### src/rtl/uart_word_assembler_if.sv
// rtl/uart_word_assembler_if.sv - UART byte/boot/runtime signal bundle for the word assembler
interface uart_word_assembler_if;
  logic        rx_ready;
  logic [7:0]  rdata;
  logic        tx_busy;
  logic        boot_we;
  logic [31:0] boot_addr;
  logic [31:0] boot_wd;
  logic        boot_done;
  logic        data_ready;
  logic [31:0] data;
  logic        tx_start;
  logic [7:0]  sdata;
  logic        length_error;

  // Driver side: UART receiver/transmitter environment.
  modport master (
    output rx_ready, rdata, tx_busy,
    input  boot_we, boot_addr, boot_wd, boot_done,
    input  data_ready, data, tx_start, sdata, length_error
  );

  // Assembler side.
  modport slave (
    input  rx_ready, rdata, tx_busy,
    output boot_we, boot_addr, boot_wd, boot_done,
    output data_ready, data, tx_start, sdata, length_error
  );
endinterface

### src/rtl/uart_word_assembler.sv
// rtl/uart_word_assembler.sv - assembles UART bytes into words for boot loading and runtime data
module uart_word_assembler #(
  parameter logic [31:0] TIMEOUT_CYCLES = 32'd100000,
  parameter logic [31:0] BOOT_MAX_WORDS = 32'h5000
) (
  input logic                  clock,
  input logic                  reset,
  uart_word_assembler_if.slave bus
);

  typedef enum logic [1:0] {HEADER, LOAD, ACK, RUN} state_t;

  state_t      state;
  logic [1:0]  byte_cnt;
  logic [23:0] partial;
  logic [31:0] idle_cnt;
  logic [31:0] word_cnt;
  logic [31:0] length;
  logic        word_done;
  logic [31:0] word;

  // The 4th byte completes the word combinationally so the FSM can register it on the same edge.
  always_comb begin
    word_done = bus.rx_ready && (byte_cnt == 2'd3);
    word      = {bus.rdata, partial};
  end

  // Little-endian byte packing with an idle timeout that drops a stalled partial word.
  always_ff @(posedge clock) begin
    if (!reset) begin
      byte_cnt <= 2'd0;
      partial  <= 24'd0;
      idle_cnt <= 32'd0;
    end else if (bus.rx_ready) begin
      if (byte_cnt != 2'd3) begin
        partial[{byte_cnt, 3'b000} +: 8] <= bus.rdata;
      end
      byte_cnt <= byte_cnt + 2'd1;
      idle_cnt <= 32'd0;
    end else if (byte_cnt == 2'd0) begin
      idle_cnt <= 32'd0;
    end else if (idle_cnt + 32'd1 >= TIMEOUT_CYCLES) begin
      // Stale lanes need no clearing: each later byte overwrites its own lane.
      byte_cnt <= 2'd0;
      idle_cnt <= 32'd0;
    end else begin
      idle_cnt <= idle_cnt + 32'd1;
    end
  end

  // Boot protocol FSM: header length, program load, one-shot acknowledge, then runtime words.
  always_ff @(posedge clock) begin
    if (!reset) begin
      state            <= HEADER;
      word_cnt         <= 32'd0;
      length           <= 32'd0;
      bus.boot_we      <= 1'b0;
      bus.boot_addr    <= 32'd0;
      bus.boot_wd      <= 32'd0;
      bus.boot_done    <= 1'b0;
      bus.data_ready   <= 1'b0;
      bus.data         <= 32'd0;
      bus.tx_start     <= 1'b0;
      bus.sdata        <= 8'd0;
      bus.length_error <= 1'b0;
    end else begin
      bus.boot_we    <= 1'b0;
      bus.data_ready <= 1'b0;
      bus.tx_start   <= 1'b0;
      case (state)
        HEADER: begin
          if (word_done) begin
            word_cnt <= 32'd0;
            if (word == 32'd0) begin
              state <= ACK;
            end else if (word > BOOT_MAX_WORDS) begin
              bus.length_error <= 1'b1;
              length           <= BOOT_MAX_WORDS;
              state            <= (BOOT_MAX_WORDS == 32'd0) ? ACK : LOAD;
            end else begin
              length <= word;
              state  <= LOAD;
            end
          end
        end
        LOAD: begin
          if (word_done) begin
            bus.boot_we   <= 1'b1;
            bus.boot_addr <= word_cnt;
            bus.boot_wd   <= word;
            word_cnt      <= word_cnt + 32'd1;
            if (word_cnt == length - 32'd1) begin
              state <= ACK;
            end
          end
        end
        ACK: begin
          // Bytes keep flowing while the acknowledge waits; finished words are already runtime data.
          if (word_done) begin
            bus.data_ready <= 1'b1;
            bus.data       <= word;
          end
          if (!bus.tx_busy) begin
            bus.tx_start  <= 1'b1;
            bus.sdata     <= 8'hAA;
            bus.boot_done <= 1'b1;
            state         <= RUN;
          end
        end
        RUN: begin
          if (word_done) begin
            bus.data_ready <= 1'b1;
            bus.data       <= word;
          end
        end
        default: state <= HEADER;
      endcase
    end
  end

endmodule

### src/flat_wrapper.sv
// flat-port wrapper written by rule: the top's interface ports become plain ports
module uart_word_assembler_flat 
#(
  parameter logic [31:0] TIMEOUT_CYCLES = 32'd100000,
  parameter logic [31:0] BOOT_MAX_WORDS = 32'h5000
)
  (clock, reset, bus_rx_ready, bus_rdata, bus_tx_busy, bus_boot_we, bus_boot_addr, bus_boot_wd, bus_boot_done, bus_data_ready, bus_data, bus_tx_start, bus_sdata, bus_length_error);
  uart_word_assembler_if bus_i ();
  input logic clock;
  input logic reset;
  input wire logic [$bits(bus_i.rx_ready)-1:0] bus_rx_ready;
  input wire logic [$bits(bus_i.rdata)-1:0] bus_rdata;
  input wire logic [$bits(bus_i.tx_busy)-1:0] bus_tx_busy;
  output wire logic [$bits(bus_i.boot_we)-1:0] bus_boot_we;
  output wire logic [$bits(bus_i.boot_addr)-1:0] bus_boot_addr;
  output wire logic [$bits(bus_i.boot_wd)-1:0] bus_boot_wd;
  output wire logic [$bits(bus_i.boot_done)-1:0] bus_boot_done;
  output wire logic [$bits(bus_i.data_ready)-1:0] bus_data_ready;
  output wire logic [$bits(bus_i.data)-1:0] bus_data;
  output wire logic [$bits(bus_i.tx_start)-1:0] bus_tx_start;
  output wire logic [$bits(bus_i.sdata)-1:0] bus_sdata;
  output wire logic [$bits(bus_i.length_error)-1:0] bus_length_error;
  assign bus_i.rx_ready = bus_rx_ready;
  assign bus_i.rdata = bus_rdata;
  assign bus_i.tx_busy = bus_tx_busy;
  assign bus_boot_we = bus_i.boot_we;
  assign bus_boot_addr = bus_i.boot_addr;
  assign bus_boot_wd = bus_i.boot_wd;
  assign bus_boot_done = bus_i.boot_done;
  assign bus_data_ready = bus_i.data_ready;
  assign bus_data = bus_i.data;
  assign bus_tx_start = bus_i.tx_start;
  assign bus_sdata = bus_i.sdata;
  assign bus_length_error = bus_i.length_error;
  uart_word_assembler #(.TIMEOUT_CYCLES(TIMEOUT_CYCLES), .BOOT_MAX_WORDS(BOOT_MAX_WORDS)) u_core (.clock(clock), .reset(reset), .bus(bus_i));
endmodule
### config.mk
export PLATFORM = asap7
export DESIGN_NAME = uart_word_assembler_flat
export DESIGN_NICKNAME = d
export VERILOG_FILES = /design/src/rtl/uart_word_assembler_if.sv /design/src/rtl/uart_word_assembler.sv /design/src/flat_wrapper.sv
export SDC_FILE = /design/constraint.sdc
export NUM_CORES = 1
export LEC_CHECK = 0
export BUFFER_PORTS_ARGS = -buffer_cell BUFx2_ASAP7_75t_R
export CORE_MARGIN = 1.5
export CORE_UTILIZATION = 30
export CORNER = BC
export DETAILED_ROUTE_END_ITERATION = 7
export REMOVE_ABC_BUFFERS = 1
export SYNTH_ARGS = -nofsm -noshare
export SYNTH_HDL_FRONTEND = slang
export SYNTH_SLANG_ARGS = --single-unit
export TNS_END_PERCENT = 20
### constraint.sdc
# times in ps, capacitances in fF
create_clock -name clock -period 458 [get_ports clock]
set_input_delay 45.8 -clock clock [delete_from_list [all_inputs] [get_ports clock]]
set_output_delay 45.8 -clock clock [all_outputs]
set_load 5 [all_outputs]
==> results.py, run 1 <==
metrics = {
    "outcome": {
        "status": "finished, final reports clean",
    },
    "clock_tree": {
        "cts_tree": "built",
        "cts_root_buf": "BUFx8",
        "clock-sinks": 208,
        "clk_pin_slew_ps": 15,
        "holdBufCountCts": 0,
        "cts_resized": 0,
        "htreeDepth": 1,
        "cts_setup_buffers": 0,
        "clk_latency_ps": 63,
        "cts_max_path_buffers": 3,
        "cts_made_buffers": 14,
    },
    "route": {
        "wl_um": 2768,
        "drcViolationCount": 0,
        "avgRoutedWirePerCell_um": 2.137,
        "dr.pass1.iters": 4,
        "antenna_left": 0,
        "m2_length_um": 1204,
        "wl_m3_um": 1305,
        "vias": 8829,
        "drt_iter0_markers": 235,
        "dr_wl_m4_um": 188,
        "vias_per_cell": 6.818,
    },
    "yosys": {
        "ys_seq_area_share_pct": 44.45,
        "ys_types": 41,
        "synth_most_common_cell": "DFFHQNx1",
        "async_flop_share_pct": 0,
        "yosys.area.top_type": "DFFHQNx1",
        "netlist.area_leader.share_pct": 44.45,
        "yosys_warnings": 1,
        "synth_commonest_cells": "208 x DFFHQNx1, 167 x INVx1, 134 x NAND2x1, 124 x OA211x2, 66 x BUFx2",
        "syn-instance-count": 1048,
        "synth_seq_cells": 208,
        "synthFlopType": "DFFHQNx1",
        "syn_area_per_cell_um2": 0.1302,
        "syn_area_um2": 136.4,
        "synthTopCellsByArea": "DFFHQNx1 44%, OA211x2 11%, NAND2x1 8.6%, INVx1 5.4%, BUFx2 3.5%",
    },
    "sta": {
        "min_period_over_period_pct": 75.30,
        "skew_ps": 5.050,
        "maxSlewHeadroom_pct": 9.151,
        "min_period_ps": 344.9,
        "max_freq_ghz": 2.899,
        "rsz0062_at_grt": "false",
        "tightestPinTransition_ps": 290.7,
        "finalMaxSlewViolations": 0,
        "setup_violations": 0,
        "whs_ps": 6.624,
        "hold_violations": 0,
    },
    "hold_path": {
        "whs_endpoint": "u_core.bus.tx_start",
        "hold_path.startpoint": "bus_tx_busy",
        "hold_path.class": "in2reg",
        "whs_path_depth": 3,
    },
    "placed_design": {
        "port_buffers": 116,
        "gp_congestion": 0.5405,
        "dp_hpwl_um": 1970,
        "place_area_um2": 145.7,
        "place_inst": 1273,
    },
    "power": {
        "total_power_mw": 1.353,
        "ir_drop_mv": 3.521,
        "p_per_area_nw_per_um2": 8946,
        "p_leak_nw": 99.00,
    },
    "critical_path": {
        "r2r_end": "u_core.idle_cnt[13]",
        "worstPathRequired_ps": 514,
        "worstPathMaxFanout": 17,
        "reg2regPathDepth": 8,
        "arrival_ps": 401,
        "cp-start-kind": "flip-flop",
        "reg2reg_slack_ps": 113,
        "worstSetupPathType": "reg2reg",
        "rr_startpoint": "u_core.idle_cnt[0]",
        "endpoint_kind": "flip-flop",
    },
    "global_routing": {
        "grt_max_degree": 87,
        "global_route.usage.total_pct": 5.481,
        "grt_pass1_vias": 8251,
        "grt_pass1_wl_um": 4293,
        "gr-total-overflow": 0,
    },
    "finish": {
        "fin_area_um2": 151.3,
        "area_growth_pct": 10.87,
        "drive_gt1_share_pct": 34.42,
        "multi_input_area_um2": 63.03,
        "diodes": 0,
        "seq_area_um2": 60.65,
        "fill_cells": 2112,
        "fin_cells": 1295,
        "layout.nets": 1145,
    },
    "floorplanning": {
        "start_util_pct": 30.45,
        "fp.dieW_um": 24.33,
        "core_region_area_um2": 448.1,
        "rows": 78,
        "die_h_um": 24.33,
        "io_pins": 121,
        "die_area_um2": 591.8,
    },
    "job": {
        "maxCapViolCount": 0,
    },
}
critical path, cell delays in order, from the launching register on:
cell	delay (ps)
DFFHQNx1	48
OR5x2	49
OR3x1	45
OR5x1	45
XNOR2x2	23
AND5x1	31
AND3x1	21
AND4x2	45
AND3x2	27
flip-flops by register name, indices dropped and copies added (netlist names), 2 cells and up:
signal and count:
u_core.byte_cnt 2, u_core.partial 24, u_core.idle_cnt 32, u_core.state 2, u_core.bus.boot_wd 32, u_core.bus.data 32
u_core.length 15, u_core.bus.boot_addr 32, u_core.word_cnt 32
kinds of logic (layout without fill, tap and decap cells):
kind of cell / after synthesis / after routing / share of synthesized area, %
other: 1 / 19 / 0.03206
xor gates and xnor gates: 37 / 37 / 4.381
buffers and inverters: 239 / 312 / 9.329
adders and majority gates: 1 / 1 / 0.09617
and+or+nand+nor: 365 / 365 / 24.82
DFF: 208 / 208 / 44.45
AOI/OAI and AO/OA: 197 / 197 / 16.88
final cells by class:
class                   instances  area share (%)
well taps                     156           3.007
repair buffers                122           6.092
multi-input cells             600           41.67
clock buffers                  21           3.557
flip-flops and latches        208           40.10
clock inverters                 1          0.1446
inverters                     168           4.887
tie cells                      19          0.5494
cell usage in the layout (no fill, tap or decap), types with 2 or more instances in the layout:
cell,instances
AOI211x1,2
AND3x1,42
XOR2x2,9
BUFx3,2
OR2x2,21
AND3x2,5
AND5x1,6
BUFx6f,4
OAI22x1,13
OR3x2,2
TIELOx1,19
DFFHQNx1,208
NOR3x1,6
OR4x1,24
NOR2x1,13
OA211x2,124
OR5x1,10
BUFx2,119
AND2x2,37
OA21x2,19
XNOR2x2,25
AND4x1,20
XNOR2x1,3
BUFx16f,12
OAI21x1,19
BUFx8,3
OR3x1,41
AOI21x1,2
INVx1,167
AO221x1,2
AO21x1,12
NAND2x1,134
worst max-delay path by stage:
stage                       start                      end  slack, ps  cells past startpoint
6_report       u_core.idle_cnt[0]      u_core.idle_cnt[13]        113                      8
4_1_cts        u_core.idle_cnt[0]      u_core.idle_cnt[13]        113                      8
5_1_grt        u_core.idle_cnt[0]      u_core.idle_cnt[13]        103                      8
3_5_place_dp   u_core.idle_cnt[0]       u_core.idle_cnt[3]        109                      8
2_1_floorplan        bus_rx_ready  u_core.bus.boot_addr[0]        -66                      5
3_3_place_gp   u_core.idle_cnt[0]       u_core.idle_cnt[2]        112                      8
layer usage:
| layer | up-vias | part of all wire (%) | global-route usage, % |
|---|---|---|---|
| M1 | 3642 | - | - |
| M5 | 0 | 2.5 | 0.9892 |
| M6 | 0 | 0 | 0 |
| M4 | 89 | 6.8 | 1.596 |
| M7 | - | 0 | 0 |
| M2 | 4751 | 43 | 12.99 |
| M3 | 347 | 47 | 11.05 |
stage by stage:
| step | worst slack, ps | util, % | TNS [ps] |
|---|---|---|---|
| finish | 113.1 | 33.76 | 0 |
| global route | 102.7 | 33.76 | 0 |
| CTS | 113.0 | 33.76 | 0 |
| detailed placement | 109.0 | 32.51 | 0 |
| global placement | 111.7 | 32.51 | 0 |
| floorplan | -66.17 | - | -1456 |
power breakdown:
group	switching, mW	internal, mW	total (mW)
sequential	0.0151	0.695	0.710
combinational	0.0336	0.0230	0.0566
clock	0.257	0.329	0.586
total	0.306	1.05	1.35
Power figures use the tool's default switching activity.
==> run 2, diff against run 1 <==
--- a/config.mk
+++ b/config.mk
@@ -5,6 +5,7 @@
 export SDC_FILE = /design/constraint.sdc
 export NUM_CORES = 1
 export LEC_CHECK = 0
+export ABC_AREA = 1
 export BUFFER_PORTS_ARGS = -buffer_cell BUFx2_ASAP7_75t_R
 export CORE_MARGIN = 1.5
 export CORE_UTILIZATION = 30
==> constraint.sdc (replaced) <==
# times in ps, capacitances in fF
create_clock -name clock -period 330 [get_ports clock]
set_input_delay 33 -clock clock [delete_from_list [all_inputs] [get_ports clock]]
set_output_delay 33 -clock clock [all_outputs]
set_load 5 [all_outputs]
==> run 2 against run 1 <==
Net effect:
- count of clock-buffer cells in the layout is 3 lower
- global-route usage is 0.27 points higher
- first-iteration DRC count is 28% lower
- worst setup slack worse by 74 ps
- sequential cell count stayed put
- core utilization is 0.26 points lower
- register-to-register slack worse by 74 ps
- hold slack worse by 4.5 ps
==> results.py, run 2 <==
metrics = {
    "outcome": {
        "status": "finished, final reports clean",
    },
    "clock_tree": {
        "cts_max_path_buffers": 3,
        "cts_made_buffers": 13,
        "clk_latency_ps": 63,
        "htreeDepth": 1,
        "cts_tree": "built",
        "clk_pin_slew_ps": 15,
        "clock-sinks": 208,
        "cts_root_buf": "BUFx8",
        "cts_resized": 0,
    },
    "yosys": {
        "syn-instance-count": 1266,
        "synth_most_common_cell": "INVx1",
        "synth_compound_area_share_pct": 21.29,
        "yosys.area_share.simple_pct": 26.51,
        "syn_area_per_cell_um2": 0.1234,
        "ys_types": 36,
        "synth_commonest_cells": "232 x INVx1, 208 x DFFHQNx1, 166 x OA21x2, 137 x NAND2x1, 92 x NOR2x1",
        "netlist.area_leader.share_pct": 38.82,
        "synthFlopType": "DFFHQNx1",
        "yosys_warnings": 1,
        "synth_fa_ha_area_share_pct": 0,
        "yosys.area.top_type": "DFFHQNx1",
        "async_flop_share_pct": 0,
        "synth_comb_area_leader": "simple AND/OR/NAND/NOR gates",
        "syn_area_um2": 156.2,
        "ys_seq_area_share_pct": 38.82,
        "synth_xor_area_share_pct": 3.705,
        "synthTopCellsByArea": "DFFHQNx1 39%, OA21x2 11%, NAND2x1 7.7%, INVx1 6.5%, NOR2x1 5.2%",
        "synth_seq_cells": 208,
    },
    "sta": {
        "max_freq_ghz": 3.438,
        "setup_violations": 0,
        "skew_ps": 6.288,
        "tightestPinTransition_ps": 94.72,
        "min_period_over_period_pct": 88.13,
        "hold_violations": 0,
        "rsz0062_at_grt": "false",
        "finalMaxSlewViolations": 0,
        "maxSlewHeadroom_pct": 70.40,
        "finalSetupTns_ps": 0,
        "whs_ps": 2.154,
        "min_period_ps": 290.8,
    },
    "power": {
        "combinationalPowerShare_pct": 8.3,
        "pwr-share-clk_pct": 40.6,
        "ir_drop_mv": 3.964,
        "switchingPower_uw": 468.1,
        "p_leak_nw": 114.9,
        "p_sw_share_pct": 24.41,
        "internal_power_mw": 1.449,
        "p_seq_share_pct": 51.1,
        "p_per_area_nw_per_um2": 11070,
    },
    "route": {
        "drt_iter0_markers": 170,
        "m2_length_um": 1407,
        "dr.pass1.iters": 3,
        "dr_wl_m4_um": 195,
        "wl_m3_um": 1545,
        "drcViolationCount": 0,
        "wl_um": 3226,
        "antenna_left": 0,
        "vias_per_cell": 6.636,
        "vias": 10310,
        "avgRoutedWirePerCell_um": 2.077,
    },
    "placed_design": {
        "place_inst": 1521,
        "port_buffers": 116,
        "gp_congestion": 0.5510,
        "dp_hpwl_um": 2461,
    },
    "finish": {
        "area_growth_pct": 10.84,
        "fill_cells": 2374,
        "drive_gt1_share_pct": 34.15,
        "seq_area_um2": 60.65,
        "final_common_cell": "INVx1",
        "layout.nets": 1390,
        "diodes": 0,
        "layout_common_cells": "231 x INVx1, 208 x DFFHQNx1, 166 x OA21x2, 136 x NAND2x1, 128 x BUFx2",
        "fin_cells": 1553,
        "multi_input_area_um2": 80.53,
    },
    "critical_path": {
        "worstPathRequired_ps": 384,
        "arrival_ps": 345,
        "worstSetupPathType": "reg2reg",
        "endpoint_kind": "flip-flop",
        "worstPathMaxFanout": 17,
        "reg2reg_slack_ps": 39,
        "cp-start-kind": "flip-flop",
    },
    "floorplanning": {
        "die_area_um2": 666.6,
        "die_h_um": 25.82,
        "io_pins": 121,
        "start_util_pct": 30.23,
        "fp.dieW_um": 25.82,
        "core_region_area_um2": 516.8,
        "rows": 84,
    },
    "global_routing": {
        "gr-total-overflow": 0,
        "grt_max_degree": 50,
        "global_route.usage.total_pct": 5.755,
        "grt_pass1_wl_um": 5055,
        "grt_pass1_vias": 9608,
    },
    "job": {
        "maxCapViolCount": 0,
    },
    "hold_path": {
        "hold_path.class": "in2reg",
    },
}
[run 2: changes by cell type after synthesis, sizes merged, moves of 18 or more]
cell   change
XNOR2     -18
OA211     -81
OR3       -41
NOR2      +96
OR4       -20
INV       +65
NAND3     +32
AO21      +23
OA21     +147
AOI21     +30
[run 2: worst paths after layout]
check	depth (start not counted)	startpoint	to
worst min-delay path	3	bus_rdata[5]	u_core.bus.boot_wd[29]
worst max register to register	13	u_core.idle_cnt[4]	u_core.idle_cnt[7]
worst min register to register	1	u_core.bus.boot_addr[23]	u_core.bus.boot_addr[23]
worst max-delay path	13	u_core.idle_cnt[4]	u_core.idle_cnt[7]
[run 2: kinds of logic (layout without fill, tap and decap cells)]
kind of cell / Yosys count / count (layout)
buffers and inverters: 296 / 397
flip-flops: 208 / 208
AO/OA/AOI/OAI: 310 / 310
AND/OR/NAND/NOR: 415 / 415
other: 1 / 19
XOR/XNOR: 36 / 36
[run 2: cell type report]
class | count | share of cell area, %
multi-input cells | 761 | 46.51
clock buffers | 18 | 2.812
tie cells | 19 | 0.4800
repair buffers | 142 | 6.214
flip-flops and latches | 208 | 35.03
well taps | 168 | 2.829
inverters | 233 | 5.903
clock inverters | 4 | 0.2273
[run 2: routing by layer]
layer	up-vias	GRT usage, %	share of wire (%)
M5	0	0.9850	2.4
M6	0	0	0
M2	5638	13.74	44
M1	4234	-	-
M3	345	11.63	48
M4	88	1.499	6.0
M7	-	0	0
[run 2: power groups by stage]
stage          logic (mW)  registers (mW)  clock network, mW
6_report            0.158           0.980              0.779
5_1_grt             0.167           0.979              0.815
4_1_cts             0.159           0.981              0.790
3_5_place_dp        0.156            1.01                  0
3_3_place_gp        0.155            1.01                  0
2_1_floorplan       0.120            1.01                  0
[run 2: worst max-delay path: stages, from the launching register on]
cell	delay [ps]
DFFHQNx1	54
NOR2x2	18
NAND2x2	14
NOR2x2	22
NAND3x2	31
NOR2x2	14
XNOR2x1	18
NOR2x1	10
NAND2x1	8
NOR2x1	9
NAND3x1	10
OR3x1	23
BUFx6f	22
NOR2x1	12
[run 2: per-stage QoR]
step	area [µm²]	worst slack, ps	util, %	power [mW]
2_1_floorplan	152.2	-29.63	-	1.131
3_3_place_gp	167.2	45.31	32.34	1.166
3_5_place_dp	167.2	44.08	32.34	1.167
4_1_cts	173.2	46.52	33.50	1.931
5_1_grt	173.2	27.10	33.50	1.960
6_report	173.2	39.17	33.50	1.917
[run 2: timing repair]
item                                   in CTS  in global routing
endpoints found under the hold margin      35                  0
setup buffers                               0                  0
hold buffers                               10                  0
==> run 3, diff against run 2 <==
--- a/config.mk
+++ b/config.mk
@@ -7,7 +7,7 @@
 export LEC_CHECK = 0
 export ABC_AREA = 1
 export BUFFER_PORTS_ARGS = -buffer_cell BUFx2_ASAP7_75t_R
-export CORE_MARGIN = 1.5
+export CORE_MARGIN = 1.2
 export CORE_UTILIZATION = 30
 export CORNER = BC
 export DETAILED_ROUTE_END_ITERATION = 7
==> run 3 against run 2 <==
Net effect:
- first-iteration DRC count grew 4.7%
- combinational power hardly changed
- worst setup slack improved by 3.2 ps
- hold slack better by 1.8 ps
- highest routed layer unchanged
- register-to-register slack better by 3 ps
- sequential power about the same
- sequential cell count did not move
==> results.py, run 3 (same netlist as run 2, synthesis figures left out) <==
metrics = {
    "outcome": {
        "status": "finished, final reports clean",
    },
    "sta": {
        "hold_violations": 0,
        "skew_ps": 5.729,
        "tightestPinTransition_ps": 201.9,
        "setup_violations": 0,
        "min_period_over_period_pct": 87.17,
        "min_period_ps": 287.7,
        "rsz0062_at_grt": "false",
        "finalMaxSlewViolations": 0,
        "max_freq_ghz": 3.476,
        "whs_ps": 4.004,
        "maxSlewHeadroom_pct": 36.90,
    },
    "critical_path": {
        "cp-start-kind": "flip-flop",
        "worst_path_max_delay_cell": "DFFHQNx1",
        "crit_family": "simple AND/OR/NAND/NOR gates",
        "cp_cell_sequence": "NOR2x2 -> NAND2x2 -> NOR2x2 -> NAND3x2 -> NOR2x2 -> XNOR2x1 -> NOR2x1 -> NAND2x1 -> NOR2x1 -> NAND3x1 -> OR3x1 -> BUFx6f -> NOR2x1",
        "reg2reg_slack_ps": 42,
        "slowest_delay_ps": 55,
        "rr_startpoint": "u_core.idle_cnt[4]",
        "worstPathRequired_ps": 383,
        "endpoint_kind": "flip-flop",
        "arrival_ps": 341,
        "reg2regPathDepth": 13,
        "r2r_end": "u_core.idle_cnt[6]",
        "worstPathMaxFanout": 17,
        "worstSetupPathType": "reg2reg",
        "cp_num_buf_inv": 1,
    },
    "power": {
        "ir_drop_mv": 3.918,
        "p_per_area_nw_per_um2": 11420,
        "total_power_mw": 1.985,
        "p_leak_nw": 115.6,
    },
    "finish": {
        "layout_common_cells": "231 x INVx1, 208 x DFFHQNx1, 166 x OA21x2, 136 x NAND2x1, 131 x BUFx2",
        "final_util_pct": 34.13,
        "fill_cells": 2414,
        "diodes": 0,
        "area_growth_pct": 11.30,
        "layout.nets": 1393,
        "fin_cells": 1553,
        "fin_area_um2": 173.9,
        "drive_gt1_share_pct": 34.25,
        "final_common_cell": "INVx1",
    },
    "job": {
        "maxCapViolCount": 0,
    },
    "route": {
        "vias_per_cell": 6.659,
        "drt_iter0_markers": 178,
        "drcViolationCount": 0,
        "avgRoutedWirePerCell_um": 2.054,
        "wl_um": 3190,
        "vias": 10340,
        "antenna_left": 0,
        "dr.pass1.iters": 3,
    },
    "clock_tree": {
        "cts_resized": 0,
        "htreeDepth": 1,
        "clk_latency_ps": 63,
        "cts_root_buf": "BUFx8",
        "clk_pin_slew_ps": 14,
        "cts_made_buffers": 13,
        "cts_max_path_buffers": 3,
        "cts_tree": "built",
        "clock-sinks": 208,
    },
    "placed_design": {
        "place_inst": 1518,
        "port_buffers": 116,
        "place_area_um2": 167.0,
        "dp_hpwl_um": 2365,
        "gp_congestion": 0.5502,
    },
    "hold_path": {
        "whs_endpoint": "u_core.partial[23]",
        "hold_path.class": "in2reg",
        "whs_path_depth": 3,
        "hold_path.startpoint": "bus_rdata[7]",
    },
    "global_routing": {
        "global_route.usage.total_pct": 6.011,
        "grt_pass1_vias": 9619,
        "gr-total-overflow": 0,
        "grt_pass1_wl_um": 5062,
        "grt_max_degree": 116,
    },
    "floorplanning": {
        "die_h_um": 25.22,
        "rows": 83,
        "start_util_pct": 30.66,
        "die_area_um2": 636.0,
        "io_pins": 121,
        "core_region_area_um2": 509.5,
        "fp.dieW_um": 25.22,
    },
}
-- run 3: tightest hold or removal path: stages --
cell and delay (ps):
BUFx2 10, BUFx2 17, OA21x2 18
-- run 3: worst max-delay path by stage --
stage               cells after the start                       end          startpoint  slack, ps
finish                                 13        u_core.idle_cnt[6]  u_core.idle_cnt[4]         42
global placement                       13        u_core.idle_cnt[5]  u_core.idle_cnt[4]         46
CTS                                    13        u_core.idle_cnt[5]  u_core.idle_cnt[4]         46
global route                           13        u_core.idle_cnt[7]  u_core.idle_cnt[4]         25
detailed placement                     13        u_core.idle_cnt[4]  u_core.idle_cnt[4]         44
floorplan                               5  u_core.bus.boot_addr[10]  u_core.byte_cnt[1]        -30
-- run 3: cell type report --
cell class | instances | area (µm²) | share of cell area, %
multi-input combinational | 761 | 80.53 | 46.31
clock inverter | 1 | 0.1458 | 0.08385
tie | 19 | 0.8311 | 0.4779
sequential | 208 | 60.65 | 34.88
inverter | 233 | 10.22 | 5.878
clock buffer | 20 | 5.701 | 3.279
tap | 166 | 4.841 | 2.784
timing repair buffer | 145 | 10.96 | 6.306
-- run 3: report_power, final --
group	internal (mW)	total [mW]	switching (mW)
clock network	0.493	0.846	0.352
registers	0.967	0.979	0.0122
logic	0.0617	0.160	0.0985
total	1.52	1.99	0.463
-- run 3: metrics by stage --
step / TNS (ps) / setup WS (ps)
final: 0 / 42.33
after detailed placement: 0 / 43.99
after global placement: 0 / 46.27
after global routing: 0 / 25.27
after floorplan: -1804 / -29.63
after CTS: 0 / 46.20
-- run 3: per-layer routing --
layer / up-vias / global-route usage, % / wire length [µm]
M6: 0 / 0 / 0
M3: 372 / 11.78 / 1496
M1: 4239 / - / -
M5: 0 / 1.274 / 98
M7: - / 0 / 0
M2: 5644 / 14.67 / 1411
M4: 86 / 1.487 / 184
-- run 3: repair_timing --
item,4_1_cts,5_1_grt
hold endpoints to repair,36,1
hold buffers,13,1
setup buffers,0,0
